<file path="config.mk">
export PLATFORM = ihp-sg13g2
export DESIGN_NAME = rs422_echo_top
export DESIGN_NICKNAME = d
export VERILOG_FILES = /design/src/rtl/rs422_pkg.sv /design/src/rtl/rs422_uart_rx.sv /design/src/rtl/rs422_echo_top.sv
export SDC_FILE = /design/constraint.sdc
export NUM_CORES = 1
export LEC_CHECK = 0
export CAP_MARGIN = 5
export CORE_MARGIN = 17
export CORE_UTILIZATION = 52
export DETAILED_ROUTE_END_ITERATION = 16
export DONT_BUFFER_PORTS = 1
export PLACE_DENSITY = 0.75
export SYNTH_ARGS = -nofsm -noshare
export SYNTH_HDL_FRONTEND = slang
export SYNTH_SLANG_ARGS = --single-unit
</file>
<file path="constraint.sdc">
create_clock -name clk59m -period 1.6 [get_ports clk59m]
set_input_delay 0.32 -clock clk59m [delete_from_list [all_inputs] [get_ports clk59m]]
set_output_delay 0.32 -clock clk59m [all_outputs]
set_load 0.02 [all_outputs]
</file>
<file path="src/rtl/rs422_pkg.sv">
// rtl/rs422_pkg.sv - shared UART states and frame constants for the RS-422 echo block
package rs422_pkg;

  typedef enum logic [2:0] {
    IDLE,
    START,
    DATA,
    PARITY,
    STOP
  } uart_state_t;

  localparam int   DATA_BITS  = 8;
  localparam logic IDLE_LEVEL = 1'b1;

endpackage

</file>
<file path="src/rtl/rs422_uart_rx.sv">
// rtl/rs422_uart_rx.sv - 8N1 receiver: synchroniser, start detect, mid-bit sampling
// Optional even parity check when PARITY_EN is defined.
module rs422_uart_rx
  import rs422_pkg::*;
#(
  parameter int CLKS_PER_BIT = 667,
  parameter int SYNC_STAGES  = 2
) (
  input  logic                 clk59m,
  input  logic                 rst,
  input  logic                 i_rxd,
  output logic                 o_rx_valid,
  output logic [DATA_BITS-1:0] o_rx_data
);

  localparam int            CW        = $clog2(CLKS_PER_BIT);
  localparam logic [CW-1:0] BIT_LAST  = CW'(CLKS_PER_BIT - 1);
  localparam logic [CW-1:0] HALF_LAST = CW'(CLKS_PER_BIT / 2 - 1);

  logic [SYNC_STAGES-1:0] r_sync;
  logic                   r_prev;
  uart_state_t            r_state, w_state_nxt;
  logic [CW-1:0]          r_cnt, w_cnt_nxt;
  logic [2:0]             r_bit_idx, w_bit_idx_nxt;
  logic [DATA_BITS-1:0]   r_shift, w_shift_nxt;
  logic                   r_wait_high, w_wait_high_nxt;
  logic                   r_valid, w_valid_nxt;
  logic                   w_rx;
  logic                   w_frame_ok;

  assign w_rx       = r_sync[SYNC_STAGES-1];
  assign o_rx_valid = r_valid;
  assign o_rx_data  = r_shift;

`ifdef PARITY_EN
  logic r_bad, w_bad_nxt;
  assign w_frame_ok = !r_bad;
`else
  assign w_frame_ok = 1'b1;
`endif

  always_ff @(posedge clk59m) begin
    if (rst) begin
      r_sync      <= {SYNC_STAGES{IDLE_LEVEL}};
      r_prev      <= IDLE_LEVEL;
      r_state     <= IDLE;
      r_cnt       <= '0;
      r_bit_idx   <= '0;
      r_shift     <= '0;
      r_wait_high <= 1'b0;
      r_valid     <= 1'b0;
`ifdef PARITY_EN
      r_bad       <= 1'b0;
`endif
    end else begin
      r_sync      <= {r_sync[SYNC_STAGES-2:0], i_rxd};
      r_prev      <= w_rx;
      r_state     <= w_state_nxt;
      r_cnt       <= w_cnt_nxt;
      r_bit_idx   <= w_bit_idx_nxt;
      r_shift     <= w_shift_nxt;
      r_wait_high <= w_wait_high_nxt;
      r_valid     <= w_valid_nxt;
`ifdef PARITY_EN
      r_bad       <= w_bad_nxt;
`endif
    end
  end

  always_comb begin
    w_state_nxt     = r_state;
    w_cnt_nxt       = r_cnt;
    w_bit_idx_nxt   = r_bit_idx;
    w_shift_nxt     = r_shift;
    w_wait_high_nxt = r_wait_high;
    w_valid_nxt     = 1'b0;
`ifdef PARITY_EN
    w_bad_nxt       = r_bad;
`endif
    case (r_state)
      IDLE: begin
        if (r_prev && !w_rx) begin
          w_state_nxt = START;
          w_cnt_nxt   = '0;
`ifdef PARITY_EN
          w_bad_nxt   = 1'b0;
`endif
        end
      end
      START: begin
        // A start bit that is high again at its middle was only a glitch.
        if (r_cnt == HALF_LAST) begin
          w_cnt_nxt     = '0;
          w_bit_idx_nxt = '0;
          w_state_nxt   = w_rx ? IDLE : DATA;
        end else begin
          w_cnt_nxt = r_cnt + CW'(1);
        end
      end
      DATA: begin
        if (r_cnt == BIT_LAST) begin
          w_cnt_nxt     = '0;
          w_shift_nxt   = {w_rx, r_shift[DATA_BITS-1:1]};
          w_bit_idx_nxt = r_bit_idx + 3'd1;
          if (r_bit_idx == 3'(DATA_BITS - 1)) begin
`ifdef PARITY_EN
            w_state_nxt = PARITY;
`else
            w_state_nxt = STOP;
`endif
          end
        end else begin
          w_cnt_nxt = r_cnt + CW'(1);
        end
      end
`ifdef PARITY_EN
      PARITY: begin
        if (r_cnt == BIT_LAST) begin
          w_cnt_nxt   = '0;
          w_bad_nxt   = (w_rx != ^r_shift);
          w_state_nxt = STOP;
        end else begin
          w_cnt_nxt = r_cnt + CW'(1);
        end
      end
`endif
      STOP: begin
        if (r_wait_high) begin
          if (w_rx) begin
            w_wait_high_nxt = 1'b0;
            w_state_nxt     = IDLE;
          end
        end else if (r_cnt == BIT_LAST) begin
          w_cnt_nxt = '0;
          if (!w_rx) begin
            w_wait_high_nxt = 1'b1;
          end else begin
            w_state_nxt = IDLE;
            w_valid_nxt = w_frame_ok;
          end
        end else begin
          w_cnt_nxt = r_cnt + CW'(1);
        end
      end
      default: w_state_nxt = IDLE;
    endcase
  end

endmodule

</file>
<file path="src/rtl/rs422_echo_top.sv">
// rtl/rs422_echo_top.sv - RS-422 echo: receiver, one-byte holding register, transmitter
// Even parity bit is appended when PARITY_EN is defined.
module rs422_echo_top
  import rs422_pkg::*;
#(
  parameter int CLKS_PER_BIT = 667,
  parameter int SYNC_STAGES  = 2
) (
  input  logic clk59m,
  input  logic rst,
  input  logic rxd,
  output logic txd,
  output logic send_over
);

  localparam int            CW       = $clog2(CLKS_PER_BIT);
  localparam logic [CW-1:0] BIT_LAST = CW'(CLKS_PER_BIT - 1);
  localparam logic [CW-1:0] SO_CNT   = CW'(CLKS_PER_BIT - 2);

  logic                 w_rx_valid;
  logic [DATA_BITS-1:0] w_rx_data;
  logic [DATA_BITS-1:0] r_hold;
  logic                 r_hold_full;
  logic                 w_take;
  logic                 w_bit_end;

  uart_state_t          r_tx_state, w_tx_state_nxt;
  logic [CW-1:0]        r_tx_cnt, w_tx_cnt_nxt;
  logic [2:0]           r_tx_idx, w_tx_idx_nxt;
  logic [DATA_BITS-1:0] r_tx_data, w_tx_data_nxt;
  logic                 r_txd, w_txd_nxt;
  logic                 r_send_over, w_send_over_nxt;

  rs422_uart_rx #(
    .CLKS_PER_BIT(CLKS_PER_BIT),
    .SYNC_STAGES (SYNC_STAGES)
  ) u_rx (
    .clk59m    (clk59m),
    .rst       (rst),
    .i_rxd     (rxd),
    .o_rx_valid(w_rx_valid),
    .o_rx_data (w_rx_data)
  );

  assign txd       = r_txd;
  assign send_over = r_send_over;
  assign w_bit_end = (r_tx_cnt == BIT_LAST);

  // Taking straight out of the last stop-bit cycle keeps back-to-back frames gapless.
  assign w_take = r_hold_full &&
                  ((r_tx_state == IDLE) || ((r_tx_state == STOP) && w_bit_end));

  always_ff @(posedge clk59m) begin
    if (rst) begin
      r_hold      <= '0;
      r_hold_full <= 1'b0;
    end else if (w_rx_valid && (!r_hold_full || w_take)) begin
      r_hold      <= w_rx_data;
      r_hold_full <= 1'b1;
    end else if (w_take) begin
      r_hold_full <= 1'b0;
    end
  end

  always_ff @(posedge clk59m) begin
    if (rst) begin
      r_tx_state  <= IDLE;
      r_tx_cnt    <= '0;
      r_tx_idx    <= '0;
      r_tx_data   <= '0;
      r_txd       <= IDLE_LEVEL;
      r_send_over <= 1'b0;
    end else begin
      r_tx_state  <= w_tx_state_nxt;
      r_tx_cnt    <= w_tx_cnt_nxt;
      r_tx_idx    <= w_tx_idx_nxt;
      r_tx_data   <= w_tx_data_nxt;
      r_txd       <= w_txd_nxt;
      r_send_over <= w_send_over_nxt;
    end
  end

  always_comb begin
    w_tx_state_nxt  = r_tx_state;
    w_tx_cnt_nxt    = r_tx_cnt;
    w_tx_idx_nxt    = r_tx_idx;
    w_tx_data_nxt   = r_tx_data;
    w_txd_nxt       = r_txd;
    w_send_over_nxt = 1'b0;
    case (r_tx_state)
      IDLE: begin
        if (w_take) begin
          w_tx_state_nxt = START;
          w_tx_cnt_nxt   = '0;
          w_tx_data_nxt  = r_hold;
          w_txd_nxt      = 1'b0;
        end
      end
      START: begin
        if (w_bit_end) begin
          w_tx_cnt_nxt   = '0;
          w_tx_idx_nxt   = '0;
          w_txd_nxt      = r_tx_data[0];
          w_tx_state_nxt = DATA;
        end else begin
          w_tx_cnt_nxt = r_tx_cnt + CW'(1);
        end
      end
      DATA: begin
        if (w_bit_end) begin
          w_tx_cnt_nxt = '0;
          if (r_tx_idx == 3'(DATA_BITS - 1)) begin
`ifdef PARITY_EN
            w_tx_state_nxt = PARITY;
            w_txd_nxt      = ^r_tx_data;
`else
            w_tx_state_nxt = STOP;
            w_txd_nxt      = IDLE_LEVEL;
`endif
          end else begin
            w_tx_idx_nxt = r_tx_idx + 3'd1;
            w_txd_nxt    = r_tx_data[r_tx_idx + 3'd1];
          end
        end else begin
          w_tx_cnt_nxt = r_tx_cnt + CW'(1);
        end
      end
`ifdef PARITY_EN
      PARITY: begin
        if (w_bit_end) begin
          w_tx_cnt_nxt   = '0;
          w_tx_state_nxt = STOP;
          w_txd_nxt      = IDLE_LEVEL;
        end else begin
          w_tx_cnt_nxt = r_tx_cnt + CW'(1);
        end
      end
`endif
      STOP: begin
        if (w_bit_end) begin
          w_tx_cnt_nxt = '0;
          if (w_take) begin
            w_tx_state_nxt = START;
            w_tx_data_nxt  = r_hold;
            w_txd_nxt      = 1'b0;
          end else begin
            w_tx_state_nxt = IDLE;
          end
        end else begin
          w_tx_cnt_nxt    = r_tx_cnt + CW'(1);
          w_send_over_nxt = (r_tx_cnt == SO_CNT);
        end
      end
      default: w_tx_state_nxt = IDLE;
    endcase
  end

endmodule

</file>
; After elaboration in Yosys (flattened, before gate mapping)
; Cells that the tools add are included.
[classes]
addsub = 4
multipliers = 0
n_div = 0
magnitude_cmp = 1
eq_ne = 24
shift = 0
n_mux = 48
bitwise = 3
reduce_logical = 29
[ops]
columns = cell, n
row1 = 2-to-1 mux 10 bit, 6
row2 = 2-to-1 mux 3 bit, 17
row3 = one-hot mux 10 bit (4 select lines), 1
row4 = == test 10 bit (second input constant), 3
row5 = one-hot mux 3 bit (4 select lines), 2
row6 = adder 10 x 1 -> 10 bit (second input constant), 2
row7 = one-hot mux 10 bit (2 select lines), 1
row8 = 2-to-1 mux 8 bit, 2
row9 = one-hot mux 8 bit (2 select lines), 1
row10 = != test 2 bit (second input constant), 7
row11 = 2-to-1 mux 1 bit, 13
row12 = == test 3 bit (second input constant), 4
row13 = one-hot mux 3 bit (2 select lines), 2
row14 = == test 10 x 9 -> 1 bit (second input constant), 1
row15 = AND reduction 5 bit, 2
row16 = nonzero test 2 bit, 5
row17 = != test 2 x 1 -> 1 bit (second input constant), 4
row18 = AND reduction 4 bit, 2
row19 = nonzero test 4 bit, 2
row20 = adder 3 x 1 -> 3 bit (second input constant), 2
row21 = == test 3 x 1 -> 1 bit (second input constant), 2
row22 = == test 3 x 2 -> 1 bit (second input constant), 2
row23 = zero test 3 bit, 2
row24 = AND reduction 2 bit, 3
row25 = other kinds (12), 21
[totals]
register_bits = 64
latch_bits = 0
mem_bits_rw = 0
romBits = 0
input_bits = 3
out_inout_bits = 2
wordCells = 125
n_memories = 0

; Depth between registers and ports, before layout
[depth]
word_depth = 7
mapped_depth = 7

; Modules after synthesis
; Synthesis repeated with hierarchy kept, for this count alone.
[hier_totals]
cells_unflattened = 389
hier_area_um2 = 6422.8
[modules_own_cells]
columns = mod, instances, cells_per_inst, area_each_um2
row1 = rs422_echo_top, 1, 204, 3496.3
row2 = rs422_uart_rx, 1, 185, 2926.5

; Worst setup path after synthesis
; Ideal clock, no wire load.
[synth_path]
kind = flip-flop to flip-flop
from = reg r_tx_cnt[3]
to = reg r_tx_data[0]
setup_ns = 0.122
arrival_time_ns = 1.034
required_ns = 1.478
slack_ns = 0.444
stages_incl_launch_ff = 8
n_path_buf = 2
synth_period_minus_slack_ns = 1.156
path_cell_list = dfrbpq_1 -> and2_2 -> nand4_1 -> buf_4 -> o21ai_1 -> and2_1 -> buf_4 -> mux2_1
[synth_between]
elab_chain_cells = 7
elab_cells_between_ends = 9
[synth_lines]
columns = element, line_no
row1 = start: declaration, rs422_echo_top.sv:28  ; logic [CW-1:0] r_tx_cnt, w_tx_cnt_nxt;
row2 = start signal: assignment, rs422_echo_top.sv:75  ; r_tx_cnt <= w_tx_cnt_nxt;
row3 = == test 10 bit (*), rs422_echo_top.sv:47  ; assign w_bit_end = (r_tx_cnt == BIT_LAST);
row4 = logical AND 1 bit, rs422_echo_top.sv:51  ; ((r_tx_state == IDLE) || ((r_tx_state == STOP) && w_bit_end));
row5 = logical OR 1 bit, rs422_echo_top.sv:51
row6 = logical AND 1 bit, rs422_echo_top.sv:50  ; assign w_take = r_hold_full &&
row7 = 2-to-1 mux 8 bit (2 in a row), -
row8 = one-hot mux 8 bit (2 select lines), -
row9 = end signal: assignment, rs422_echo_top.sv:77  ; r_tx_data <= w_tx_data_nxt;
row10 = end: declaration, rs422_echo_top.sv:30  ; logic [DATA_BITS-1:0] r_tx_data, w_tx_data_nxt;
; Mark *: on every way between the ends. The rest lies on a longest branch, timed or not. The select of a mux whose other input is x is not followed.
; A chain may end at the register's enable or synchronous reset.

; Worst setup path in the final report
[layout_path]
from = reg r_tx_cnt[3]
to = reg r_tx_data[5]
; The elaborated chain is that of the path after synthesis.

==> results.md <==
* Status: finished, violations left
* Failing checks: fanout limit
* Yosys reg bits at 64
* CTS Hold Bufs at 0
* Metal3 Wirelength at 3760 um
* Worst hold endpoint: r_hold[0]
* Max-fanout violation count at 1
* Final std cells w/o fill at 475
* Post-synth top area share at 49.0%
* Max-Cap Viols at 0
* First-pass GRT wire length at 15000 um
* Crit Path Max Fanout at 8
* Pre-antenna DRT Iters at 4
* DRT iter0 DRCs at 200
* Yosys Warn Count at 1
* Synth unique cells at 34
* Total wire length at 8970 um
* Antenna violations before repair at 0
* Vias per inst at 5.88
* Reg clk slew, reported paths at 0.03 ns
* Total congestion overflow at 0
* Largest net degree at the start of global routing at 48
* R2R Setup Slk at 0.18 ns
* RSZ-0062 raised after global routing: false
* Vias at 2791
* Worst-case reg-to-reg path depth at 5
* Internal Power at 2920 uW
* Die area at 21000 um^2
* Setup CP Type: flip-flop to flip-flop
* # clock sinks at 64
* Fraction of layout cells with a size suffix above 1 at 4.63%
* Routed Antenna Nets at 0
* Synth Flop Type: dfrbpq_1
* Endpoint class of the critical path: flip-flop
* Io pins at 5
* Cts repair resizes at 0
* Part of the cycle the worst path needs at 88.7%
* # H-tree levels at 4
* Critical path arrival at 1.63 ns
* Die Y at 145 um
* Fmax at 704 MHz
* Slowest CP cell: nand4_1
* Slew headroom at 85.9%
* Clk root buf: buf_4
* Hold_sp: rst
* CTS buffer count at 17
* Buffers on Ports at 0
* Remaining DRCs at 0
* Clock group share of total power at 35.0%
* DP Worst Slack at 0.203 ns
* Post-route worst setup slack at 0.180 ns
* R2r endpoint: r_tx_data[5]
* Hold Vio Cnt, Final at 0
* Reg power frac at 63.6%
* Maximum vdd ir drop at 3.39 mV
* # Post-CTS Setup Buffers at 0
* Synth top area cells: dfrbpq_1 (49%), a21oi_1 (4.8%), mux2_1 (4.8%), nor2b_1 (3.7%), nand2_1 (3.4%)
* Largest delay share family, worst path: simple AND/OR/NAND/NOR gates
* Ant. Diodes at 0
* Placer congestion estimate at 0.444
* Worst slew pin tran at 0.354 ns
* Clock Latency Late Sink at 0.33 ns
* Core box area at 11700 um^2
* Sequential cell area fraction in the yosys report at 49.0%
* Gate Count Post-Synth at 397
* Well Taps at 0
* Count of final setup violators at 0
* Post-Syn Area at 6390 um^2
* Hold WC Path Type: primary input to flip-flop
* Wl on Metal2 at 4990 um
* Area grow syn2layout at 12.5%
* Commonest cells after routing, fill and taps aside: dfrbpq_1 (64), tiehi (64), a21oi_1 (34)
* Worst path cell trace: and2_2 > nand4_1 > o21ai_1 > and2_1 > mux2_1
* Crit start category: flip-flop
* Crit path buf inv count at 0
* Die Width at 145 um
* Nets@finish at 480
* # placed instances at 458
* Final Max Tran Viols at 0
* Total GRT Usage at 6.13%
* Clock skew at 0.00278 ns
* Hold depth at 1
* Critical Path RT at 1.81 ns
* P_leak at 0.308 uW
* Crit Reg-Reg Startpoint: r_tx_cnt[3]
* Total negative slack at 0 ns
* Comb power frac at 1.5%
* Worst path max stage delay at 0.27 ns
* Sw Ratio at 14.1%
* DR WL/cell at 18.9 um
* Initial Utilization at 54.7%
* Syn Area/Cell at 16.1 um^2
* Switching pwr at 480 uW
* DR WL Metal4 at 218 um
* Row Count at 28
* DP HPWL at 6450 um
* PwrDens at 473 nW/um^2
* Number of global-route vias before repair at 2662
* Area leader, netlist: dfrbpq_1
* CTS tree: built
* Clock Path Buffers at 2
* Fin crit period at 1.42 ns
-- area by class of cell --
type | instances | area (um^2)
sequential | 64 | 3140
inverter | 20 | 109
clock buffer | 17 | 392
timing repair buffer | 17 | 125
multi-input combinational | 293 | 2970
fill | 615 | 4490
tie | 64 | 464
-- Yosys cell counts (2+ instances only) --
| cell | count |
|---|---|
| a21o_1 | 4 |
| nand4_1 | 15 |
| a221oi_1 | 4 |
| and2_1 | 16 |
| inv_1 | 20 |
| mux2_1 | 17 |
| and3_1 | 2 |
| buf_1 | 14 |
| nand2_1 | 30 |
| or2_1 | 6 |
| nor3_1 | 10 |
| xnor2_1 | 12 |
| or3_1 | 6 |
| buf_2 | 2 |
| or4_1 | 4 |
| nor2_1 | 30 |
| nor4_1 | 8 |
| nand3b_1 | 5 |
| dfrbpq_1 | 64 |
| a21oi_1 | 34 |
| buf_4 | 2 |
| nand2b_1 | 18 |
| o21ai_1 | 23 |
| nand3_1 | 16 |
| nor2b_1 | 26 |
-- sequential cells by signal, summed over array words and instances (netlist names) --
register,flops
r_tx_data,8
u_rx.r_bit_idx,3
r_hold,8
r_tx_state,3
u_rx.r_prev,1
u_rx.r_sync,2
txd,1
u_rx.o_rx_valid,1
r_tx_idx,3
u_rx.o_rx_data,8
u_rx.r_cnt,10
r_tx_cnt,10
r_hold_full,1
send_over,1
u_rx.r_state,3
u_rx.r_wait_high,1
-- cells by family (layout without fill, tap and decap cells) --
| kind of cell | Yosys count | in the layout | synth area share (%) |
|---|---|---|---|
| other | 1 | 64 | 0.114 |
| AO/OA/AOI/OAI | 66 | 66 | 9.96 |
| buffers and inverters | 39 | 54 | 4.40 |
| multiplexers | 18 | 18 | 5.42 |
| XOR/XNOR | 12 | 12 | 2.72 |
| AND/OR/NAND/NOR | 197 | 197 | 28.3 |
| flip-flops | 64 | 64 | 49.0 |
-- per-layer routing --
| metal | up-vias | part of all wire (%) | GRT usage, % |
|---|---|---|---|
| Metal3 | 57 | 42 | 9.11 |
| Metal4 | 0 | 2.4 | 0 |
| Metal1 | 1509 | - | - |
| Metal2 | 1225 | 56 | 16.3 |
| Metal5 | - | 0 | 0 |
-- worst max path at each step --
stage / startpoint / endpoint / slack [ns] / cells after the start
after floorplan: r_tx_cnt[3] / r_tx_data[0] / 0.44 / 7
after global placement: r_tx_cnt[3] / r_tx_data[3] / 0.24 / 5
after detailed placement: r_tx_cnt[3] / r_tx_data[5] / 0.20 / 5
after CTS: r_tx_cnt[3] / r_tx_data[5] / 0.18 / 5
after global routing: r_tx_cnt[3] / r_tx_idx[2] / 0.02 / 6
final: r_tx_cnt[3] / r_tx_data[5] / 0.18 / 5
-- power by group through the flow --
| stage | combinational, uW | clock [uW] | sequential [uW] |
|---|---|---|---|
| finish | 50.3 | 1190 | 2160 |
| global placement | 47.1 | 0 | 2180 |
| CTS | 47.6 | 1220 | 2160 |
| floorplan | 48.5 | 0 | 2180 |
| global route | 58.2 | 1290 | 2160 |
| detailed placement | 47.5 | 0 | 2180 |
-- through the flow --
stage / cell area [um^2] / util [%] / power (uW) / hold slack [ns]
floorplan: 6850 / - / 2230 / 0.252
global placement: 6800 / 58.2 / 2230 / 0.270
detailed placement: 6800 / 58.2 / 2230 / 0.282
CTS: 7200 / 61.6 / 3420 / 0.0653
global route: 7200 / 61.6 / 3500 / 0.0614
finish: 7200 / 61.6 / 3400 / 0.0488
-- worst register-to-register path: stages, from the launching register on --
cell      delay (ns)
dfrbpq_1        0.21
and2_2          0.13
nand4_1         0.27
o21ai_1         0.22
and2_1          0.26
mux2_1          0.21
(Power assumes the default switching activity.)
